<file path="src/rtl/sev_seg_capture.sv">
`default_nettype none
// ============================================================================
// sev_seg_capture : samples a multiplexed 7-segment drive and rebuilds the
//                   displayed hex frame once every digit has been seen stable.
// Revision        : 1.0
// ============================================================================
module sev_seg_capture #(
  parameter int NUM_DIG    = 6,
  parameter int STABLE_CYC = 4
) (
  input  logic                 clk,
  input  logic                 rst_n,
  input  logic [NUM_DIG-1:0]   dig_sel,
  input  logic [6:0]           ss_val,
  input  logic                 err_clr,
  output logic [4*NUM_DIG-1:0] dig_val,
  output logic                 frame_vld,
  output logic                 err_pat,
  output logic                 err_sel
);

  localparam logic [7:0]         C_STABLE = 8'(STABLE_CYC);
  localparam logic [NUM_DIG-1:0] C_ALL    = {NUM_DIG{1'b1}};
  localparam logic [6:0]         C_BLANK  = 7'h7F;

  typedef enum logic [0:0] {
    ST_WAIT = 1'b0,
    ST_HELD = 1'b1
  } state_t;

  state_t               state_q, state_d;
  logic [NUM_DIG-1:0]   s_sel_q, s_sel_d;
  logic [6:0]           s_seg_q, s_seg_d;
  logic [7:0]           cnt_q, cnt_d;
  logic [NUM_DIG-1:0]   seen_q, seen_d;
  logic [4*NUM_DIG-1:0] shadow_q, shadow_d;
  logic [4*NUM_DIG-1:0] dig_val_q, dig_val_d;
  logic                 frame_vld_q, frame_vld_d;
  logic                 err_pat_q, err_pat_d;
  logic                 err_sel_q, err_sel_d;

  logic                 in_chg;
  logic                 capture;
  logic                 sel_onehot;
  logic                 sel_multi;
  logic                 seg_legal;
  logic [3:0]           seg_nib;

  // Glyph decoder on the registered pattern (active-low segments, bit0 = a).
  always_comb begin
    seg_legal = 1'b1;
    seg_nib   = 4'h0;
    case (s_seg_q)
      7'h40: seg_nib = 4'h0;
      7'h79: seg_nib = 4'h1;
      7'h24: seg_nib = 4'h2;
      7'h30: seg_nib = 4'h3;
      7'h19: seg_nib = 4'h4;
      7'h12: seg_nib = 4'h5;
      7'h02: seg_nib = 4'h6;
      7'h78: seg_nib = 4'h7;
      7'h00: seg_nib = 4'h8;
      7'h10: seg_nib = 4'h9;
      7'h08: seg_nib = 4'hA;
      7'h03: seg_nib = 4'hB;
      7'h46: seg_nib = 4'hC;
      7'h21: seg_nib = 4'hD;
      7'h06: seg_nib = 4'hE;
      7'h0E: seg_nib = 4'hF;
      default: seg_legal = 1'b0;
    endcase
  end

  always_comb begin
    sel_onehot = ($countones(s_sel_q) == 1);
    sel_multi  = ($countones(s_sel_q) > 1);
  end

  // Stability counter and capture FSM: one capture per stable period.
  always_comb begin
    s_sel_d = dig_sel;
    s_seg_d = ss_val;
    in_chg  = ({dig_sel, ss_val} != {s_sel_q, s_seg_q});

    if (in_chg) begin
      cnt_d = 8'd0;
    end else if (cnt_q == C_STABLE) begin
      cnt_d = cnt_q;
    end else begin
      cnt_d = cnt_q + 8'd1;
    end

    capture = (state_q == ST_WAIT) && (cnt_d == C_STABLE);

    state_d = state_q;
    if (in_chg) begin
      state_d = ST_WAIT;
    end else if (capture) begin
      state_d = ST_HELD;
    end
  end

  // Shadow slots collect digits; the frame is published the edge after the
  // last missing digit arrives, so dig_val never shows a partial frame.
  always_comb begin
    seen_d      = seen_q;
    shadow_d    = shadow_q;
    dig_val_d   = dig_val_q;
    frame_vld_d = 1'b0;

    if (seen_q == C_ALL) begin
      dig_val_d   = shadow_q;
      frame_vld_d = 1'b1;
      seen_d      = '0;
    end

    if (capture && sel_onehot && seg_legal) begin
      for (int i = 0; i < NUM_DIG; i++) begin
        if (s_sel_q[i]) begin
          shadow_d[4*i +: 4] = seg_nib;
        end
      end
      seen_d = seen_d | s_sel_q;
    end
  end

  // Sticky errors: a fresh error on the clearing edge takes priority.
  always_comb begin
    err_pat_d = err_clr ? 1'b0 : err_pat_q;
    err_sel_d = err_clr ? 1'b0 : err_sel_q;
    if (capture && sel_onehot && !seg_legal) begin
      err_pat_d = 1'b1;
    end
    if (capture && sel_multi) begin
      err_sel_d = 1'b1;
    end
  end

  always_ff @(posedge clk) begin
    if (!rst_n) begin
      state_q     <= ST_WAIT;
      s_sel_q     <= '0;
      s_seg_q     <= C_BLANK;
      cnt_q       <= 8'd0;
      seen_q      <= '0;
      shadow_q    <= '0;
      dig_val_q   <= '0;
      frame_vld_q <= 1'b0;
      err_pat_q   <= 1'b0;
      err_sel_q   <= 1'b0;
    end else begin
      state_q     <= state_d;
      s_sel_q     <= s_sel_d;
      s_seg_q     <= s_seg_d;
      cnt_q       <= cnt_d;
      seen_q      <= seen_d;
      shadow_q    <= shadow_d;
      dig_val_q   <= dig_val_d;
      frame_vld_q <= frame_vld_d;
      err_pat_q   <= err_pat_d;
      err_sel_q   <= err_sel_d;
    end
  end

  assign dig_val   = dig_val_q;
  assign frame_vld = frame_vld_q;
  assign err_pat   = err_pat_q;
  assign err_sel   = err_sel_q;

endmodule
`default_nettype wire

</file>
<file path="config.mk">
export PLATFORM = asap7
export DESIGN_NAME = sev_seg_capture
export DESIGN_NICKNAME = d
export VERILOG_FILES = /design/src/rtl/sev_seg_capture.sv
export SDC_FILE = /design/constraint.sdc
export NUM_CORES = 1
export LEC_CHECK = 0
export ABC_AREA = 1
export BUFFER_PORTS_ARGS = -buffer_cell BUFx2_ASAP7_75t_R
export CORE_MARGIN = 1
export CORE_UTILIZATION = 31
export CORNER = TC
export DETAILED_ROUTE_END_ITERATION = 16
export GPL_TIMING_DRIVEN = 0
export REMOVE_ABC_BUFFERS = 1
export SYNTH_ARGS = -nofsm -noshare
export SYNTH_HDL_FRONTEND = slang
export SYNTH_SLANG_ARGS = --single-unit
export TNS_END_PERCENT = 5
</file>
<file path="constraint.sdc">
# times in ps, capacitances in fF
create_clock -name clk -period 520 [get_ports clk]
set_input_delay 26 -clock clk [delete_from_list [all_inputs] [get_ports clk]]
set_output_delay 26 -clock clk [all_outputs]
set_load 0.5 [all_outputs]
</file>
==> run metrics, run 1 <==
M2 wire length ~430 um; DR WL/cell 1.48 um; final hold vios 0; max cap viols 0; Die Outline Area around 270 sq um; post-synth design cell area approximately 65 sq um; DRT antenna net count 0; WP data required 569 ps; largest net degree at the start of global routing 62; CTS tree done; clock slew at reported path FFs about 25 ps; min cycle time layout between 400 and 500 ps; site row count 53; fillers between 900 and 1000; Initial Util 0.314; first-pass GRT wire length ~1700 um; Post-Syn Instances approximately 520; fin util 0.353; Die Width between 15 and 20 um; Syn-to-layout area delta 12.4%; share of cells above drive strength 1 0.361; final RePlAce weighted congestion approximately 0.55; Slew headroom 0.0866; later-pin clock latency in the skew report around 65 ps; final worst setup slack about 22 ps; Final Cycle Share 0.958; critical path class register to register; fin cells between 600 and 700; Min Hold Slack around 2.9 ps; Post-Place Setup Slack ~28 ps; M4 WL around 76 um; drt initial violations 67; nature of the critical path endpoint register; worst slew pin tran just under 300 ps; via density per instance 5.74; H-tree Lvls 3; Total GRT Usage 0.0492; Layout Nets 588; DR WL M3 just under 500 um; unrepaired setup endpoints after global routing no; Avg Cell Area, Syn approximately 0.13 sq um; Core ar. slightly above 200 sq um; Routed WL 1010 um; clock net sink count between 70 and 80; crit-path max FO 7; cts repair resizes 0; Slew Viols, Final 0; Netlist cell types 30; Die Height ~16 um; Final setup viols 0; Port Buffer Count 42; run status finished clean; CTS root buf BUFx4; Ports 43; diode count 0; vias in the first global route 3872; critical path startpoint category register; Yosys warning count 1; Post-DP HPWL between 700 and 800 um; Data arrival, critical path about 550 ps; PwrDens around 4600 nW/um^2; placed insts between 600 and 700; DRC errors left 0; min-delay worst type input pin to register; FF+latch count, synth between 70 and 80; maximum vdd drop around 1.3 mV; Seq/Total Area, Yosys 0.357; Initial DRT Pass Iterations 4; maximum root-to-sink buffer count 2; global route overflow 0; post-route setup TNS 0 ps; Max Freq 2.01 GHz; via count 3916; Leak approximately 65 nW; clock skew approximately 3.7 ps; total CTS buffers 9
==> worst paths after layout <==
check	from	end	slack, ps	cells past startpoint
min reg2reg	state_q$_SDFFE_PP0P_	state_q$_SDFFE_PP0P_	57	1
max reg2reg	s_sel_q[0]$_SDFF_PN0_	seen_q[0]$_SDFF_PN0_	22	11
min	err_clr	err_pat$_SDFFE_PN0P_	3	4
max	s_sel_q[0]$_SDFF_PN0_	seen_q[0]$_SDFF_PN0_	22	11
==> state kept, by name, indices dropped and copies added (netlist names) <==
signal     cells
frame_vld      1
err_pat        1
err_sel        1
state_q        1
s_sel_q        6
s_seg_q        7
seen_q         6
cnt_q          8
dig_val       24
shadow_q      24
==> Yosys cell counts <==
cell type | number | share of area
AND2x2 | 38 | 0.051
AND3x1 | 13 | 0.018
AND3x2 | 1 | 0.0016
AND4x1 | 1 | 0.0016
AO21x1 | 2 | 0.0027
AO32x1 | 2 | 0.0036
AOI21x1 | 12 | 0.022
AOI22x1 | 2 | 0.0045
BUFx2 | 20 | 0.023
BUFx3 | 3 | 0.0041
BUFx6f | 2 | 0.0045
DFFHQNx1 | 79 | 0.36
FAx1 | 1 | 0.0032
INVx1 | 93 | 0.063
INVx3 | 1 | 0.0011
NAND2x1 | 56 | 0.076
NAND2x2 | 1 | 0.0023
NAND3x1 | 21 | 0.052
NOR2x1 | 35 | 0.047
NOR2x2 | 26 | 0.059
NOR3x1 | 7 | 0.017
OA211x2 | 24 | 0.043
OA21x2 | 3 | 0.0047
OAI21x1 | 33 | 0.060
OAI22x1 | 1 | 0.0023
OR2x2 | 9 | 0.012
OR3x1 | 7 | 0.0095
OR4x1 | 3 | 0.0047
XNOR2x2 | 4 | 0.0099
XOR2x2 | 16 | 0.040
==> final cells by class <==
type,instances,area (sq um),share of cell area
flip-flops and latches,79,23.0,0.318
repair buffers,69,5.32,0.0734
well taps,106,3.09,0.0426
multi-input cells,318,35.4,0.488
clock inverters,4,0.350,0.00482
inverters,94,4.14,0.0571
clock buffers,12,1.22,0.0169
==> what timing repair did <==
item | 4_1_cts | 5_1_grt
hold endpoints to repair | 15 | 0
setup buffers | 0 | 0
hold buffers | 23 | 0
==> metrics by stage <==
stage | power [mW] | cell area (sq um)
final | 0.331 | 72.5
after global routing | 0.340 | 72.5
after CTS | 0.333 | 72.5
after detailed placement | 0.227 | 69.3
after global placement | 0.226 | 68.7
after floorplan | 0.217 | 62.5
==> cells by family (layout without fill, tap and decap cells) <==
group	after synthesis	after routing	share of synthesized area
buf+inv	119	179	0.0953
flops	79	79	0.357
compound gates	79	79	0.143
xor+xnor	20	20	0.0497
fa+ha+maj	1	1	0.00316
simple gates	218	218	0.353
==> critical path: stages (launching register included) <==
cell      delay (ps)
DFFHQNx1          76
INVx1             40
FAx1              69
XOR2x2            47
XOR2x2            30
NAND2x1           12
AND3x1            35
OAI21x1           19
AOI21x1           46
AND3x1            70
NAND3x1           20
AOI21x1           15
==> where the power goes <==
group | leakage [nW] | total [mW] | internal (mW) | switching (mW)
clock network | 1.82 | 0.109 | 0.0440 | 0.0651
logic | 46.1 | 0.0392 | 0.0171 | 0.0221
registers | 17.4 | 0.182 | 0.179 | 0.00295
total | 65.2 | 0.331 | 0.241 | 0.0902
==> cells in the final DEF, fill, tap and decap left out, types with 3 or more instances in the layout <==
master / instances
INVx3: 3
OR4x1: 3
BUFx4: 9
BUFx2: 66
XOR2x2: 16
OAI21x1: 33
OR3x1: 7
NOR2x2: 26
BUFx6f: 4
NAND3x1: 21
NOR2x1: 35
OR2x2: 9
AND2x2: 38
OA211x2: 24
AOI21x1: 12
NAND2x1: 56
DFFHQNx1: 79
NOR3x1: 7
AND3x1: 13
XNOR2x2: 4
INVx1: 93
OA21x2: 3
==> layer usage <==
| metal | share of wire | vias to the layer above | global-route usage |
|---|---|---|---|
| M5 | 0.018 | 0 | 0.0101 |
| M4 | 0.075 | 25 | 0.0238 |
| M7 | 0 | - | 0 |
| M3 | 0.48 | 127 | 0.0997 |
| M1 | - | 1707 | - |
| M2 | 0.42 | 2057 | 0.106 |
| M6 | 0 | 0 | 0 |
No activity file was read; power rests on OpenSTA's default activity.
==> inputs of run 2 (changes only) <==
- clock period: 520 -> 590 ps (I/O delays scaled with it)
==> run metrics, run 2 (synthesized netlist as in run 1, its figures left out) <==
Post-DP HPWL 771 um (unchanged); Data arrival, critical path 546 ps (about the same); vias in the first global route 3827 (-1.2%); Total GRT Usage 0.0489 (-0.000338); DRT antenna net count 0 (unchanged); Slew headroom 0.0914 (+0.00476); post-route setup TNS 0 ps (unchanged); commonest non-fill, non-tap cell in the layout INVx1; crit-path max FO 7 (unchanged); cts repair resizes 0 (unchanged); Layout Nets 583 (-0.85%); nature of the critical path endpoint register; site row count 53 (unchanged); DRC errors left 0 (unchanged); via density per instance 5.74 (about the same); worst path cell trace INVx1 > FAx1 > XOR2x2 > XOR2x2 > NAND2x1 > AND3x1 > OAI21x1 > AOI21x1 > AND3x1 > NAND3x1 > AOI21x1; Syn-to-layout area delta 11.8%; clock net sink count 79 (unchanged); CTS Hold Buffers Added 16 (-30%); commonest cells after routing, fill and taps aside INVx1 (93), DFFHQNx1 (79), BUFx2 (61); Die Height 16.4 um (unchanged); Ports 43 (unchanged); post-route cell area 72.2 sq um (-0.50%); H-tree Lvls 3 (unchanged); M4 WL 73 um (-3.9%); clock slew at reported path FFs 25 ps (about the same); cell family with the largest share of critical-path delay simple AND/OR/NAND/NOR gates; PwrDens 4030 nW/um^2 (-12%); Routed WL 999 um (-0.89%); run status finished clean; diode count 0 (unchanged); Initial Util 0.314 (unchanged); Slew Viols, Final 0 (unchanged); Max Freq 2.01 GHz (+0.24%); total CTS buffers 9 (unchanged); maximum root-to-sink buffer count 2 (unchanged); worst slew pin tran 291 ps (-1.52 ps); DR WL/cell 1.48 um (-0.16%); CP max stage cell DFFHQNx1; share of cells above drive strength 1 0.356 (-0.00559); via count 3885 (-0.79%); fillers 984 (-0.81%); clock skew 3.52 ps (-0.159 ps); critical path class register to register; min cycle time layout 497 ps (-1.18 ps); Die Width 16.4 um (unchanged); CTS tree done; Final setup viols 0 (unchanged); M2 wire length 424 um (-0.24%); Leak 64.9 nW (-0.52%); Setup Fix Bufs, Post-CTS 0 (unchanged); global route overflow 0 (unchanged); Post-Place Setup Slack 98.5 ps (+70.0 ps); Die Outline Area 270 sq um (unchanged); Final Cycle Share 0.843 (-0.116); first-pass GRT wire length 1710 um (-0.87%); later-pin clock latency in the skew report 64 ps (about the same); Port Buffer Count 42 (unchanged); Min Hold Slack 5.19 ps (+2.24 ps); DR WL M3 483 um (-0.82%); max cap viols 0 (unchanged); final RePlAce weighted congestion 0.554 (unchanged); unrepaired setup endpoints after global routing no; final worst setup slack 92.8 ps (+71.2 ps); Core ar. 206 sq um (unchanged); largest net degree at the start of global routing 62 (unchanged); drt initial violations 70 (+4.5%); CTS root buf BUFx4; CP bufs+invs 1 (unchanged); final hold vios 0 (unchanged); Initial DRT Pass Iterations 4 (unchanged); min-delay worst type input pin to register; Area after DPL 69.3 sq um (unchanged); maximum vdd drop 1.19 mV (-12%); critical path startpoint category register; WP data required 638 ps (+70 ps); max incr delay on CP 76 ps (about the same)
==> run 2: cell count changes in the layout (fill, tap and decap cells not counted), sizes merged <==
cell,before,now
BUF,81,76
==> run 2: routing by layer <==
layer  share of wire  vias to the layer above  track usage
M2              0.42                     2042        0.105
M4             0.073                       25       0.0238
M1                 -                     1697            -
M6                 0                        0            0
M5             0.018                        0       0.0101
M3              0.48                      121       0.0988
M7                 0                        -            0
==> run 2: final timing paths <==
path | slack [ps] | start | endpoint | depth (start not counted)
max | 93 | s_sel_q[0]$_SDFF_PN0_ | seen_q[0]$_SDFF_PN0_ | 11
min | 5 | ss_val[2] | s_seg_q[2]$_SDFF_PN1_ | 3
max reg2reg | 93 | s_sel_q[0]$_SDFF_PN0_ | seen_q[0]$_SDFF_PN0_ | 11
min reg2reg | 57 | state_q$_SDFFE_PP0P_ | state_q$_SDFFE_PP0P_ | 1
==> run 2: worst min-delay path, stage by stage <==
cell and delay (ps):
BUFx2 15, BUFx2 19, OR2x2 22
==> run 2: layout make-up <==
| class | count | area (sq um) | share of cell area |
|---|---|---|---|
| Clock buffer | 12 | 1.22 | 0.0170 |
| Multi-Input combinational cell | 318 | 35.4 | 0.490 |
| Inverter | 94 | 4.14 | 0.0574 |
| Clock inverter | 4 | 0.350 | 0.00485 |
| Tap cell | 106 | 3.09 | 0.0428 |
| Sequential cell | 79 | 23.0 | 0.319 |
| Timing Repair Buffer | 64 | 4.96 | 0.0687 |
==> run 2: per-stage QoR <==
step | std cells | power, mW | util
after global placement | 639 | 0.199 | 0.334
after detailed placement | 643 | 0.200 | 0.337
after floorplan | 491 | 0.191 | -
after CTS | 675 | 0.293 | 0.350
final | 677 | 0.291 | 0.351
after global routing | 677 | 0.299 | 0.351
==> run 2: report_power, final <==
group	internal (mW)	total, mW	switching (mW)	leakage, nW
Clock	0.0388	0.0960	0.0573	1.82
Sequential	0.158	0.161	0.00259	17.4
Combinational	0.0146	0.0339	0.0193	45.7
Total	0.212	0.291	0.0791	64.9
==> inputs of run 3 (changes only) <==
- clock period: 590 -> 491 ps (I/O delays scaled with it)
==> run metrics, run 3 (synthesized netlist as in run 1, its figures left out) <==
run status finished clean; Leak 65.5 nW (+0.98%); clock skew 3.57 ps (+0.0477 ps); Slew headroom 0.0887 (-0.00266); Final Cycle Share 0.967 (+0.125); vias in the first global route 3879 (+1.4%); commonest non-fill, non-tap cell in the layout INVx1; Total GRT Usage 0.0493 (+0.000416); M2 wire length 427 um (+0.71%); Slew Viols, Final 0 (unchanged); drt initial violations 64 (-8.6%); Die Width 16.4 um (unchanged); first-pass GRT wire length 1720 um (+1.1%); Routed WL 1010 um (+1.2%); Port Buffer Count 42 (unchanged); min-delay worst type input pin to register; FF-to-FF Start s_sel_q[0]$_SDFF_PN0_; Min Hold Slack 3.92 ps (-1.27 ps); diode count 0 (unchanged); final RePlAce weighted congestion 0.554 (unchanged); CTS tree done; worst slew pin tran 292 ps (+0.852 ps); clock slew at reported path FFs 25 ps (about the same); max cap viols 0 (unchanged); crit-path max FO 8 (+1); DR WL/cell 1.48 um (+0.31%); Post-DP HPWL 771 um (unchanged); M4 WL 75 um (+2.7%); unrepaired setup endpoints after global routing yes; Layout Nets 589 (+1.0%); final hold vios 0 (unchanged); Reg2Reg Depth 11 (unchanged); later-pin clock latency in the skew report 64 ps (about the same); Reg2Reg Setup Slack 16 ps (-77 ps); nature of the critical path endpoint register; Syn-to-layout area delta 12.7%; Setup crit end shadow_q[1]$_SDFFE_PN0P_; via density per instance 5.75 (+0.24%); total CTS buffers 9 (unchanged); PwrDens 4820 nW/um^2 (+20%); CTS root buf BUFx4; clock net sink count 79 (unchanged); fin util 0.354 (+0.00277); Initial DRT Pass Iterations 4 (unchanged); Data arrival, critical path 526 ps (-19 ps); DRC errors left 0 (unchanged); site row count 53 (unchanged); WP data required 543 ps (-96 ps); Post-Place Setup Slack -0.537 ps (-99.0 ps); maximum root-to-sink buffer count 2 (unchanged); DR WL M3 489 um (+1.2%); Die Height 16.4 um (unchanged); commonest cells after routing, fill and taps aside INVx1 (93), DFFHQNx1 (78), BUFx2 (67); Max Freq 2.11 GHz (+4.7%); Core ar. 206 sq um (unchanged); Setup Fix Bufs, Post-CTS 0 (unchanged); largest net degree at the start of global routing 62 (unchanged); Die Outline Area 270 sq um (unchanged); Initial Util 0.314 (unchanged); global route overflow 0 (unchanged); Pwr Total 350 uW (+20%); Final setup viols 0 (unchanged); final worst setup slack 16.1 ps (-76.8 ps); r2r endpoint shadow_q[1]$_SDFFE_PN0P_; critical path class register to register; post-route setup TNS 0 ps (unchanged); DRT antenna net count 0 (unchanged); critical path startpoint category register; min cycle time layout 475 ps (-22.2 ps); share of cells above drive strength 1 0.366 (+0.0102); maximum vdd drop 1.42 mV (+20%); via count 3929 (+1.1%); H-tree Lvls 3 (unchanged); Ports 43 (unchanged); crit path launch s_sel_q[0]$_SDFF_PN0_
[run 3: cell count changes in the layout (fill, tap and decap cells not counted), sizes merged]
cell / change
BUF: +6
[run 3: layout make-up]
cell class                      instances  area (sq um)
Clock inverter                          4         0.350
Fill cell                             990           133
Clock buffer                           12          1.22
Multi-Input combinational cell        318          35.5
Sequential cell                        79          23.1
Tap cell                              106          3.09
Timing Repair Buffer                   70          5.39
Inverter                               94          4.14
[run 3: worst min-delay path by stage]
stage,to,depth (start not counted),startpoint,slack [ps]
after floorplan,shadow_q[0]$_SDFFE_PN0P_,2,rst_n,26
after global placement,s_sel_q[5]$_SDFF_PN0_,2,dig_sel[5],52
after detailed placement,s_sel_q[2]$_SDFF_PN0_,2,dig_sel[2],52
after CTS,s_sel_q[0]$_SDFF_PN0_,3,dig_sel[0],3
after global routing,s_sel_q[0]$_SDFF_PN0_,3,dig_sel[0],1
final,s_sel_q[0]$_SDFF_PN0_,3,dig_sel[0],4
[run 3: layer usage]
layer  GRT usage  share of wire
M6             0              0
M3         0.100           0.48
M7             0              0
M2         0.106           0.42
M5        0.0101          0.018
M4        0.0238          0.074
[run 3: critical path: stages (launching register included)]
cell      delay [ps]
DFFHQNx2          77
INVx1             35
FAx1              68
XOR2x2            47
XOR2x2            30
NAND2x1           12
AND3x1            35
OAI21x1           19
AOI21x1           48
NAND3x1           40
AND2x2            37
NOR2x2            10
[run 3: power by group]
part	switching, mW	internal, mW
registers	0.00312	0.190
logic	0.0234	0.0182
clock network	0.0688	0.0466
[run 3: stage by stage]
stage	instance area (sq um)	std cells
after floorplan	62.5	491
after global placement	68.7	639
final	72.7	683
after CTS	72.6	683
after global routing	72.7	683
after detailed placement	69.3	643
[run 3: timing repair]
action | 4_1_cts | 5_1_grt
endpoints found under the setup margin | 6 | 28
hold buffers | 24 | 0
resized for setup | 1 | 2
endpoints found under the hold margin | 15 | 0
pin swaps | 0 | 1
